### src/rtl/adc_sample_filter_if.sv
// DRP sample-in / filtered-result-out bundle for adc_sample_filter.
// The master drives the DRP strobe and data; the slave is the filter itself.
interface adc_sample_filter_if;
  logic        drdy_in;
  logic [15:0] do_in;
  logic [11:0] sample_out;
  logic        sample_valid;
  logic        window_full;
  logic        voltage_low;

  modport master (
    output drdy_in, do_in,
    input  sample_out, sample_valid, window_full, voltage_low
  );

  modport slave (
    input  drdy_in, do_in,
    output sample_out, sample_valid, window_full, voltage_low
  );
endinterface

### src/rtl/adc_sample_filter.sv
// Boxcar average of XADC DRP codes feeding a hysteresis low-voltage flag.
// Optional debounce of the flag is enabled by defining ADC_FILT_DEBOUNCE_EN.
module adc_sample_filter #(
  parameter int unsigned AVG_LOG2 = 3,
  parameter logic [11:0] LOW_TH   = 12'hE1A,
  parameter logic [11:0] HIGH_TH  = 12'hE3C,
  parameter int unsigned DEBOUNCE = 4
) (
  input  logic                clk,
  input  logic                reset_in,
  adc_sample_filter_if.slave  bus
);

  localparam int unsigned DEPTH = 1 << AVG_LOG2;
  localparam int unsigned PW    = (AVG_LOG2 == 0) ? 1 : AVG_LOG2;
  localparam int unsigned FW    = AVG_LOG2 + 1;
  localparam int unsigned SW    = 12 + AVG_LOG2;

  typedef enum logic {FILL, RUN} state_t;

  state_t          state;
  logic [11:0]     win_buf [DEPTH];
  logic [PW-1:0]   ptr;
  logic [FW-1:0]   fill_cnt;
  logic [SW-1:0]   sum;
  logic            sum_valid;
  logic [11:0]     raw;
  logic            ptr_last;
  logic            fill_last;
  logic            cand_low;
  logic            cand_high;
  logic            opposing;
  logic            unused_lsb;

  assign raw        = bus.do_in[15:4];
  assign unused_lsb = ^bus.do_in[3:0];
  assign ptr_last   = (ptr == PW'(DEPTH - 1));
  assign fill_last  = (fill_cnt == FW'(DEPTH - 1));

  always_comb begin
    cand_low  = (bus.sample_out < LOW_TH);
    cand_high = (bus.sample_out > HIGH_TH);
    opposing  = bus.voltage_low ? cand_high : cand_low;
  end

  // Window storage is deliberately left out of reset; FILL overwrites it
  // before any subtraction ever reads it.
  always_ff @(posedge clk) begin
    if (!reset_in && bus.drdy_in) win_buf[ptr] <= raw;
  end

`ifdef ADC_FILT_DEBOUNCE_EN
  logic [3:0] db_cnt;
`else
  localparam int unsigned unused_debounce = DEBOUNCE;
`endif

  always_ff @(posedge clk) begin
    if (reset_in) begin
      state            <= FILL;
      ptr              <= '0;
      fill_cnt         <= '0;
      sum              <= '0;
      sum_valid        <= 1'b0;
      bus.window_full  <= 1'b0;
      bus.sample_out   <= '0;
      bus.sample_valid <= 1'b0;
      bus.voltage_low  <= 1'b0;
`ifdef ADC_FILT_DEBOUNCE_EN
      db_cnt           <= '0;
`endif
    end else begin
      sum_valid <= 1'b0;
      if (bus.drdy_in) begin
        ptr <= ptr_last ? '0 : ptr + 1'b1;
        case (state)
          FILL: begin
            sum      <= sum + SW'(raw);
            fill_cnt <= fill_cnt + 1'b1;
            if (fill_last) begin
              state           <= RUN;
              bus.window_full <= 1'b1;
              sum_valid       <= 1'b1;
            end
          end
          RUN: begin
            sum       <= sum + SW'(raw) - SW'(win_buf[ptr]);
            sum_valid <= 1'b1;
          end
          default: state <= FILL;
        endcase
      end

      bus.sample_valid <= sum_valid;
      if (sum_valid) bus.sample_out <= 12'(sum >> AVG_LOG2);

      if (bus.sample_valid) begin
`ifdef ADC_FILT_DEBOUNCE_EN
        if (opposing) begin
          if (db_cnt + 4'd1 == 4'(DEBOUNCE)) begin
            bus.voltage_low <= ~bus.voltage_low;
            db_cnt          <= '0;
          end else begin
            db_cnt <= db_cnt + 4'd1;
          end
        end else begin
          db_cnt <= '0;
        end
`else
        if (opposing) bus.voltage_low <= ~bus.voltage_low;
`endif
      end
    end
  end

endmodule

### src/flat_wrapper.sv
// flat-port wrapper written by rule: the top's interface ports become plain ports
module adc_sample_filter_flat 
#(
  parameter int unsigned AVG_LOG2 = 3,
  parameter logic [11:0] LOW_TH   = 12'hE1A,
  parameter logic [11:0] HIGH_TH  = 12'hE3C,
  parameter int unsigned DEBOUNCE = 4
)
  (clk, reset_in, bus_drdy_in, bus_do_in, bus_sample_out, bus_sample_valid, bus_window_full, bus_voltage_low);
  adc_sample_filter_if bus_i ();
  input  logic clk;
  input  logic reset_in;
  input wire logic [$bits(bus_i.drdy_in)-1:0] bus_drdy_in;
  input wire logic [$bits(bus_i.do_in)-1:0] bus_do_in;
  output wire logic [$bits(bus_i.sample_out)-1:0] bus_sample_out;
  output wire logic [$bits(bus_i.sample_valid)-1:0] bus_sample_valid;
  output wire logic [$bits(bus_i.window_full)-1:0] bus_window_full;
  output wire logic [$bits(bus_i.voltage_low)-1:0] bus_voltage_low;
  assign bus_i.drdy_in = bus_drdy_in;
  assign bus_i.do_in = bus_do_in;
  assign bus_sample_out = bus_i.sample_out;
  assign bus_sample_valid = bus_i.sample_valid;
  assign bus_window_full = bus_i.window_full;
  assign bus_voltage_low = bus_i.voltage_low;
  adc_sample_filter #(.AVG_LOG2(AVG_LOG2), .LOW_TH(LOW_TH), .HIGH_TH(HIGH_TH), .DEBOUNCE(DEBOUNCE)) u_core (.clk(clk), .reset_in(reset_in), .bus(bus_i));
endmodule
### config.mk
export PLATFORM = asap7
export DESIGN_NAME = adc_sample_filter_flat
export DESIGN_NICKNAME = d
export VERILOG_FILES = /design/src/rtl/adc_sample_filter_if.sv /design/src/rtl/adc_sample_filter.sv /design/src/flat_wrapper.sv
export SDC_FILE = /design/constraint.sdc
export NUM_CORES = 1
export LEC_CHECK = 0
export BUFFER_PORTS_ARGS = -buffer_cell BUFx4_ASAP7_75t_R
export CAP_MARGIN = 20
export CORE_MARGIN = 1.5
export CORE_UTILIZATION = 38
export CORNER = TC
export CTS_CLUSTER_DIAMETER = 10
export CTS_CLUSTER_SIZE = 40
export DETAILED_ROUTE_END_ITERATION = 8
export HOLD_SLACK_MARGIN = 3.0
export PLACE_DENSITY = 0.66
export SYNTH_ARGS = -nofsm -noshare
export SYNTH_HDL_FRONTEND = slang
export SYNTH_SLANG_ARGS = --single-unit
### constraint.sdc
# times in ps, capacitances in fF
create_clock -name clk -period 700 [get_ports clk]
set_input_delay 140 -clock clk [delete_from_list [all_inputs] [get_ports clk]]
set_output_delay 140 -clock clk [all_outputs]
set_load 1 [all_outputs]
==> run summary, run 1 <==
The flow ran to the end, and the final reports show no timing, DRC or antenna violations. Once detailed placement completed, the half-perimeter wirelength came to 1480 um. The maximum achievable frequency came out at 1740 MHz.

In the final layout, the share of cells above drive strength 1 is 33.9%. The most used flip-flop cell after synthesis is DFFHQNx1. The largest total area in the synthesized netlist belongs to DFFHQNx1. The tools report the maximum root-to-sink buffer count as 2.

The M4 demand-to-capacity share in global routing was 1.33%; the effective utilization at floorplan was 39.0%. Compared with the post-synthesis result, the final layout area differs by 6.60%. The run gives 1 as the total of warnings raised by yosys.

After clock tree synthesis, the clock-pin slew on the worst setup and hold paths is 15 ps. For this run, global-route usage on M2 was measured as 16.2%. The overall via count from detail_route was 7596; the worst relative slew slack was 23.9%. By area the synthesized netlist is led by DFFHQNx1, NAND2x1, OA211x2, OA21x2, AO21x1. The post-synthesis average cell area was 0.126 sq um. Buffers inserted to repair hold after CTS numbered 0. The worst hold path cell count works out to 2.

The wire length of the first global-routing pass is 3470 um, and the final design utilization is 41.6%. The count of endpoints failing hold in the final timing report is 0. The critical path in this run is classified as in2reg. The final critical-path required period came out at 576 ps. In this run the post-CTS setup repair buffer count came out at 0. The count of state elements after synthesis works out to 138. The number of nets in the synthesized netlist is 936. After synthesis, the netlist uses 47 different library cells.

The tools report the setup-violating endpoint count in the final report as 0. Sequential element share of the synthesized area: 35.0%. The run gives 0 as the post-cts repair resize count. For the leakage power figure, the log shows 106 nW.

The master cell of the clock root buffer was BUFx4. The mapped netlist covers 115 sq um. Once layout is complete, the cells apart from fillers number 1046. The max-slew violation count is 0, and the path depth of the worst reg2reg path is 16. After synthesis, the share of flip-flops with an asynchronous set or reset is 0%. At the pin with the least slew margin, the transition time is 244 ps.

In the final design database the tool counted 929 nets. Dividing the detail-routed wire length by the instance count gives 2.10 um. The detailed router finished its first iteration with 118 violations. The gate count of the mapped netlist was 914. The logs give 416 sq um for the total die area and 34 for the count of boundary I/O pins. For the sum of overflow across all layers after global routing, the log shows 0. The row count came out at 63.

Setup repair after global routing left no endpoint under its margin. In this run the most critical hold path is launched from u_core.win_buf[6][11]$_DFFE_PP_. Clock tree synthesis inserted a total of 17 buffers.

TritonCTS built the clock tree. At the end of routability-driven placement, the weighted congestion stood at 0.559. For the worst endpoint required time, the log shows 774 ps. IR analysis of the VDD net gives a maximum drop of 1.81 mV. The critical path data arrival time is 650 ps, and the ratio of routed vias to standard cells is 7.26.

After layout, the worst path uses 82.3% of the clock period. The worst setup path is captured at a register. Entering global routing, the biggest net connects 34 pins. The run gives 6767 as the via count of the first global-routing pass. The path class of the tightest hold or removal check is reg2reg. Dividing total power by cell area gives a power density of 6730 nW/um^2. The number of clock sinks is 138, and the highest fanout seen on the critical path is 11. The most heavily used metal layer in global routing is M2. The origin of the worst setup path was bus_do_in[4]. Across every metal layer, demand over resource in global routing totals 6.52%. For the worst-skew pair, the clock arrives at the later sink with an insertion delay of 84 ps. Buffers placed on the I/O ports in this run total 29. After floorplanning, the core was sized to cover 295 sq um.

Setup clock skew after layout: 5.73 ps. The worst setup path is launched from an input pin. Before antenna repair, the detailed router went through 4 iterations. For this run, global-route usage on M3 was measured as 12.7%.

In this run the biggest area consumer among cell types represents 35.0% of the synthesized area. The logs give 4 for the deepest level of the CTS H-tree and 0 for the post-route DRC violation count. The floorplan step set the die width to 20.4 um. The tools report the remaining antenna violation count as 0. The commonest cells after synthesis are DFFHQNx1, NAND2x1, INVx1. Max-cap violations in this run came to 0.

The total wirelength of the detailed-routed design was 2200 um; the vertical extent of the die was 20.4 um. For the count of antenna diodes in the layout, the log shows 0. After routing, the total negative slack on setup checks comes to 0 ps. For the cell count after placement, the log shows 1014. In the post-synthesis netlist, the cell with the most instances is DFFHQNx1.
-- cells in the final DEF, fill, tap and decap left out, types with 5 or more instances in the layout --
| cell | count |
|---|---|
| AOI21x1 | 10 |
| MAJx2 | 10 |
| BUFx10 | 17 |
| AO221x1 | 8 |
| NOR2x1 | 62 |
| BUFx3 | 6 |
| XOR2x2 | 6 |
| OAI21x1 | 13 |
| AND3x1 | 16 |
| BUFx4 | 30 |
| OA21x2 | 69 |
| OR4x1 | 11 |
| AOI211x1 | 5 |
| AND5x1 | 5 |
| OA211x2 | 62 |
| XNOR2x2 | 27 |
| OR3x1 | 28 |
| INVx1 | 86 |
| AND2x2 | 25 |
| OR2x2 | 20 |
| NAND2x1 | 136 |
| DFFHQNx1 | 137 |
| AO21x1 | 72 |
-- metal layers --
layer / routed length (um) / vias up
M1: - / 3076
M2: 976 / 4239
M3: 1040 / 260
M4: 153 / 21
M5: 30 / 0
M6: 0 / 0
M7: 0 / -
-- sequential cells by signal, summed over array words and instances (netlist names), named ones only --
register	cells
u_core.fill_cnt	4
u_core.sum	15
u_core.win_buf	96
u_core.state	1
u_core.sum_valid	1
u_core.bus.voltage_low	1
u_core.bus.sample_out	12
u_core.ptr	3
u_core.bus.window_full	1
u_core.bus.sample_valid	1
-- final timing paths --
check,to,slack [ps]
setup / recovery,u_core.sum[14]$_SDFFE_PP0P_,124
hold / removal,u_core.win_buf[6][11]$_DFFE_PP_,65
hold reg to reg,u_core.win_buf[6][11]$_DFFE_PP_,65
setup reg to reg,u_core.sum[11]$_SDFFE_PP0P_,125
-- worst max-delay path, stage by stage --
cell,delay (ps)
BUFx4,28
AND2x2,28
FAx1,25
MAJx2,36
MAJx2,36
OR3x2,44
OA211x2,39
OR5x1,59
XOR2x2,47
AND4x2,40
AOI211x1,24
OR5x1,55
AND4x1,21
AO21x2,24
-- power breakdown --
group          leakage (nW)  internal, W  switching (W)
sequential             30.7     0.000292      0.0000289
combinational          67.6     0.000149       0.000118
clock                  7.48     0.000133       0.000103
total                   106     0.000574       0.000251
-- metrics by stage --
stage	total power [W]	setup WS (ps)	instance area (sq um)	hold slack (ps)
after floorplan	0.000574	57.2	115	63.4
after global placement	0.000593	44.6	117	65.0
after detailed placement	0.000594	41.7	117	64.8
after CTS	0.000827	121	123	65.3
after global routing	0.000849	105	123	67.9
final	0.000825	124	123	65.0
-- kinds of logic (layout without fill, tap and decap cells) --
family,count (synthesis),after routing,synth area share (%)
simple gates,314,314,24.5
flops,138,138,35.0
buf+inv,150,156,8.05
fa+ha+maj,13,13,1.67
xor+xnor,36,36,5.06
compound gates,263,263,25.7
-- layout make-up --
type | count | area [sq um]
fillers | 1443 | 172
multi-input cells | 626 | 65.4
flip-flops and latches | 138 | 40.3
clock buffers | 22 | 4.27
inverters | 89 | 4.02
well taps | 126 | 3.67
repair buffers | 35 | 3.48
clock inverters | 10 | 1.37
(Power assumes the default switching activity.)
==> inputs of run 2 (changes only) <==
PLACE_DENSITY = 0.68   (was 0.66)
clock period = 490 ps   (was 700 ps; I/O delays follow)
==> run 2 against run 1 <==
The run now ends with negative setup slack unresolved. First-iteration DRC count up 61%. Sequential share of layout area shrank 2.6 points. Sequential cell count unchanged. Critical path depth grew 3.
==> run summary, run 2 (synthesized netlist as in run 1, its figures left out) <==
The type of the worst min-delay path is in2reg. The share of the cycle needed by the critical path after routing was 111%. The tools report the via count of the first global-routing pass as 7286 (+7.7%). The run gives -79.3 ps (-121 ps) as the post-placement setup slack. The master cell of the clock root buffer is BUFx4. The library cell used most frequently in the layout, excluding fill and tap cells, is DFFHQNx1. The TritonCTS buffer count is 17 (unchanged), and the count of boundary I/O pins is 34 (unchanged). For the effective utilization at floorplan, the log shows 39.0% (unchanged). Amount of wire on M3 after detailed routing: 1120 um (+7.6%).

The share of post-route cells with drive strength above 1 works out to 40.9% (+7.0 points). The library cells used most frequently in the layout, excluding fill and tap cells, are DFFHQNx1, NAND2x1, BUFx3, INVx1, AO21x1. The tools report the overall via count from detail_route as 8184 (+7.7%). The path depth of the worst reg2reg path was 17 (+1).

Placeable core area: 295 sq um (unchanged). In this run the worst setup path terminates at u_core.sum[11]$_SDFFE_PP0P_. The layout overhead on the synthesized area works out to 15.9%. The die width works out to 20.4 um (unchanged). The cell count after placement was 1110 (+9.5%). The slew of the pin with the lowest slew margin works out to 204 ps (-39.7 ps). The total die area came out at 416 sq um (unchanged). The startpoint-to-endpoint class of the critical path was reg2reg. The number of flip-flops in the largest register is 96 (unchanged). The count of antenna diodes in the layout was 0 (unchanged).

The flow ran to the end, but the final reports show violations. The ratio of routed vias to standard cells is 7.10 (-2.3%). The register with the highest flop count was u_core.win_buf. The clock-pin slew on the worst setup and hold paths is 18 ps (+2 ps), and the final critical-path required period is 542 ps.

The remaining antenna violation count is 0 (unchanged), and the least setup slack across all paths after layout is -51.7 ps (-176 ps). Quantity of I/O buffers inserted on ports: 29 (unchanged). For the total wirelength of the detailed-routed design, the log shows 2340 um (+6.6%). For the final design utilization, the log shows 45.2% (+3.6 points). Setup repair after global routing could not meet its margin everywhere.

The largest registers in the layout are u_core.win_buf (96), u_core.sum (15), u_core.bus.sample_out (12). Post-layout net count: 1036 (+12%). The run gives 31 (-8.8%) as the maximum number of pins on one net before global-route repair. The setup-violating endpoint count in the final report was 9 (+9). The run gives 1650 um (+11%) as the placed wire-length estimate. Sum of overflow across all layers after global routing: 0 (unchanged).

The placer congestion estimate was 0.574 (+2.7%); the final cell count without fillers was 1153 (+10%). TritonCTS built the clock tree. The number of max-cap violations came out at 0 (unchanged). The critical path data arrival time is 611 ps (-38 ps). The category of the worst setup path capture point is a register.

The number of clock sinks is 138 (unchanged), and the highest cell delay on the worst timing path is 62 ps (+3 ps). The amount of wire on M4 after detailed routing came out at 184 um (+20%). DRC violation total after the first TritonRoute iteration: 190 (+61%).

The max-slew violation count is 0 (unchanged), and the maximum root-to-sink buffer count is 2 (unchanged). Traced cell by cell, the critical path runs through BUFx6f, NAND2x1, OA211x2, OR3x1, OA211x2, FAx1, INVx1, FAx1, INVx1, OA21x2, MAJx2, MAJx2, OA221x2, OA222x2, OA21x2, XNOR2x2, AOI21x1. The worst hold path cell count works out to 2 (unchanged). The run gives -52 ps (-177 ps) as the reg-to-reg setup timing slack.

The total power density per cell area was 9420 nW/um^2 (+40%); the clock latency reported for the late side of the worst-skew pair was 87 ps (+3 ps). The row count was 63 (unchanged). The vertical extent of the die works out to 20.4 um (unchanged).

The final reports fail on negative setup slack. Wire length of the first global-routing pass: 3680 um (+6.1%). The logs give 6.94% (+0.41 points) for the global routing usage summed across all routing layers and 36.3% (+12 points) for the worst relative slew slack.

The count of endpoints failing hold in the final timing report was 0 (unchanged). The maximum vdd drop is 3.08 mV (+70%), and the deepest level of the CTS H-tree is 4 (unchanged). The mean routed wirelength per cell is 2.03 um (-3.3%), and the highest fanout seen on the critical path is 5 (-6). The tools report the number of optimization iterations in the first detailed-route pass as 4 (unchanged).

The leakage power figure was 122 nW (+15%); the setup clock skew after layout was 8.62 ps (+2.89 ps). For the post-route DRC violation count, the log shows 0 (unchanged). Timing would allow up to 1850 MHz.

Among all stages on the critical path, the largest delay is contributed by DFFHQNx2. The worst setup path is launched from a register. The M2 layer wirelength in the final routing is 1010 um (+3.0%), and the worst endpoint required time is 560 ps (-214 ps).

In this run the critical register-to-register path is captured at u_core.sum[11]$_SDFFE_PP0P_.
==> run 2: repair_timing <==
action                     CTS  global route
gates resized for setup      6             1
pin swaps                   12             7
setup buffers                9             2
cloned                       0             0
setup endpoints to repair    9             9
hold buffers                 0             0
==> run 2: layout make-up <==
class | count | area, sq um
multi-input combinational | 626 | 65.6
sequential | 138 | 40.3
fill | 1455 | 162
tap | 126 | 3.67
clock buffer | 21 | 4.24
inverter | 89 | 4.02
timing repair buffer | 142 | 13.5
clock inverter | 11 | 2.03
==> run 2: power by group <==
group	switching [W]	leakage, nW	internal (W)
Combinational	0.000187	83.6	0.000266
Clock	0.000155	7.81	0.000194
Sequential	0.0000388	30.7	0.000416
Total	0.000380	122	0.000875
==> run 2: metal layers <==
layer  vias up  track usage, %  share of wire (%)
M5           0            1.57                1.6
M7           -               0                  0
M3         349            13.7                 48
M4          28            1.29                7.9
M2        4518            17.1                 43
M1        3289               -                  -
M6           0               0                  0
==> run 2: worst max-delay path: cells and delay by family (launching register included) <==
family	cells	cell delay, ps
DFF	1	62
xor gates and xnor gates	1	26
and+or+nand+nor	2	45
AOI/OAI and AO/OA	7	212
buffers and inverters	3	62
adders and majority gates	4	116
==> run 2: how the worst min path moves through the flow <==
stage                               startpoint                         endpoint  slack (ps)
2_1_floorplan       u_core.sum[1]$_SDFFE_PP0P_       u_core.sum[1]$_SDFFE_PP0P_          63
3_3_place_gp   u_core.win_buf[6][11]$_DFFE_PP_  u_core.win_buf[6][11]$_DFFE_PP_          65
3_5_place_dp   u_core.win_buf[6][11]$_DFFE_PP_  u_core.win_buf[6][11]$_DFFE_PP_          65
4_1_cts                               reset_in       u_core.sum[1]$_SDFFE_PP0P_          46
5_1_grt                               reset_in       u_core.sum[1]$_SDFFE_PP0P_          45
6_report                              reset_in       u_core.sum[1]$_SDFFE_PP0P_          50
==> run 2: through the flow <==
step                      TNS [ps]  hold slack (ps)  total power (W)  instance area [sq um]
after floorplan               -693             63.4         0.000823                    116
after global placement        -503             65.0         0.000904                    126
after detailed placement      -538             64.7         0.000907                    126
after CTS                     -203             46.0          0.00126                    133
after global routing          -357             45.5          0.00129                    133
final                         -271             49.5          0.00126                    133
==> inputs of run 3 (changes only) <==
CORE_ASPECT_RATIO = 1.4   (was not set)
RECOVER_POWER = 100   (was not set)
==> run 3 against run 2 <==
The flow still finishes with violations (negative setup slack). Utilization is 0.18 points lower. Via count is 0.87% lower. Die area is 0.36% higher. Global-route usage is 0.13 points lower. Setup slack better by 3.4 ps. First-iteration DRC count is 6.8% lower. Non-clock buffer count stayed put. Sequential share of layout area hardly changed. Routed wire length is 0.60% lower. Largest power group unchanged. Highest routed layer unchanged.
==> run summary, run 3 (synthesized netlist as in run 1, its figures left out) <==
The via count of the first global-routing pass was 7413 (+1.7%); the post-placement setup slack was -83.4 ps (-4.09 ps). The logs give 0 (unchanged) for the max-slew violation count and 5.76 ps (-2.87 ps) for the setup clock skew after layout. The power consumption is 0.00129 W (+2.5%), and the highest fanout seen on the critical path is 5 (unchanged). The sum of overflow across all layers after global routing is 0 (unchanged), and the maximum root-to-sink buffer count is 2 (unchanged). Row count: 75 (+19%). The run gives 610 ps (-2 ps) as the critical path data arrival time. The launch instance of the worst min-delay path was bus_do_in[15]. The TritonCTS buffer count is 17 (unchanged). The run gives 133 sq um (+0.11%) as the post-layout instance area. The final reports fail on negative setup slack. The count of antenna diodes in the layout was 0 (unchanged). The maximum achievable frequency was 1860 MHz (+0.64%).

The placer congestion estimate is 0.591 (+2.9%). The least setup slack across all paths after layout was -48.2 ps (+3.44 ps); the sequential cell area was 40.3 sq um (unchanged). Setup repair after global routing could not meet its margin everywhere. The tools report the number of clock sinks as 138 (unchanged). The logs give 0 (unchanged) for the count of endpoints failing hold in the final timing report and 4 (unchanged) for the number of optimization iterations in the first detailed-route pass.

Slew of the pin with the lowest slew margin: 202 ps (-1.48 ps). The maximum vdd drop came out at 4.18 mV (+36%). The tools report the DRC violation total after the first TritonRoute iteration as 177 (-6.8%). The type of the worst min-delay path was in2reg. For the worst relative slew slack, the log shows 36.8% (+0.46 points).

The tools report the total of hold buffers inserted after clock tree synthesis as 0 (unchanged). Compared with the post-synthesis result, the final layout area differs by 16.1%. The tools report the startpoint kind of the worst setup timing path as a register.

The die width was 17.7 um (-13%); the effective utilization at floorplan was 38.8% (-0.20 points). The cell count after placement came out at 1139 (+2.6%). The placed wire-length estimate is 1690 um (+2.6%).

The maximum number of pins on one net before global-route repair was 32 (+3.2%); the remaining antenna violation count was 0 (unchanged). Master cell of the clock root buffer: BUFx4. The ratio of routed vias to standard cells works out to 6.89 (-2.9%). The worst endpoint required time was 561 ps (+2 ps). The share of post-route cells with drive strength above 1 is 40.8% (-0.097 points).

For the number of max-cap violations, the log shows 0 (unchanged). For the number of filler cells placed in the layout, the log shows 1458 (+0.21%). The final critical-path required period was 538 ps (-3.44 ps).

The clock latency reported for the late side of the worst-skew pair was 86 ps (about the same); the clock-pin slew on the worst setup and hold paths was 16 ps (-2 ps). Startpoint-to-endpoint class of the critical path: reg2reg. The run gives 417 sq um (+0.36%) as the total die area. Post-layout net count: 1036 (unchanged). Ranked by flip-flop count, first place goes to u_core.win_buf.

The logs give 8113 (-0.87%) for the overall via count from detail_route and 2330 um (-0.60%) for the total wirelength of the detailed-routed design. The post-route DRC violation count was 0 (unchanged). The number of flip-flops in the largest register was 96 (unchanged). Mean routed wirelength per cell: 1.98 um (-2.6%). Placeable core area: 296 sq um (+0.50%).

The largest registers in the layout are u_core.win_buf (96), u_core.sum (15), u_core.bus.sample_out (12). STA classifies the critical path endpoint as a register. The run finished, with violations left. The leakage power figure came out at 122 nW (+0.12%). Leaving out fill and tap cells, the most frequent cells in the layout are DFFHQNx1, NAND2x1, BUFx3, INVx1, AO21x1. The global routing usage summed across all routing layers was 6.81% (-0.13 points); the vertical extent of the die was 23.6 um (+16%). Share of the cycle needed by the critical path after routing: 110% (-0.70 points). The total power density per cell area works out to 9650 nW/um^2 (+2.4%).

Leaving out fill and tap cells, the most frequent cell in the layout is DFFHQNx1. The tools report the deepest level of the CTS H-tree as 4 (unchanged). TritonCTS built the clock tree. The run gives 34 (unchanged) as the count of boundary I/O pins. Quantity of I/O buffers inserted on ports: 29 (unchanged). The area of combinational cells with multiple inputs is 65.5 sq um (about the same), and the final cell count without fillers is 1177 (+2.1%). The tools report the worst hold margin as 55.6 ps (+6.03 ps). The standard cell area after detailed placement was 127 sq um (+0.81%); the wire length of the first global-routing pass was 3670 um (-0.30%). The run gives 9 (unchanged) as the setup-violating endpoint count in the final report.
run 3: layout make-up:
cell class	instances	area share, %
inverters	89	3.02
repair buffers	142	9.86
multi-input cells	626	49.1
clock buffers	27	4.25
well taps	150	3.28
clock inverters	5	0.317
flip-flops and latches	138	30.2
run 3: repair_timing:
action	4_1_cts	5_1_grt
resized for setup	3	2
endpoints found under the setup margin	9	9
setup buffers	4	1
gates cloned	0	1
pin swaps	18	16
run 3: worst paths after layout:
kind / to / slack (ps) / cells past startpoint
setup / recovery: u_core.sum[11]$_SDFFE_PP0P_ / -48 / 17
hold / removal: u_core.win_buf[3][11]$_DFFE_PP_ / 56 / 2
hold reg to reg: u_core.win_buf[6][5]$_DFFE_PP_ / 66 / 2
setup reg to reg: u_core.sum[11]$_SDFFE_PP0P_ / -48 / 17
run 3: power by group:
group | internal [W] | total, W | switching [W] | leakage (nW)
registers | 0.000417 | 0.000456 | 0.0000384 | 30.7
clock network | 0.000245 | 0.000382 | 0.000137 | 9.00
logic | 0.000263 | 0.000449 | 0.000186 | 82.5
total | 0.000925 | 0.00129 | 0.000362 | 122
run 3: critical path, stage by stage (launching register included):
cell and delay (ps):
DFFHQNx2 67, BUFx6f 25, NAND2x1 8, OA211x2 36, OR3x1 32, OA211x2 39
FAx1 26, INVx1 23, FAx1 30, INVx1 14, OA21x2 25, MAJx2 28
MAJx2 30, OA221x2 36, OA222x2 35, OA21x2 26, XNOR2x2 27, AOI21x1 12
run 3: routing by layer:
metal  GRT usage (%)  part of all wire (%)  wire, um
M7                 0                     0         0
M6                 0                     0         0
M5              2.45                   3.0        71
M4              1.31                   6.5       151
M3              15.3                    54      1250
M2              13.8                    37       853
run 3: per-stage QoR:
stage / util (%) / TNS [ps]
after detailed placement: 42.8 / -527
after floorplan: - / -693
final: 45.0 / -255
after CTS: 45.0 / -231
after global placement: 42.8 / -486
after global routing: 45.0 / -381
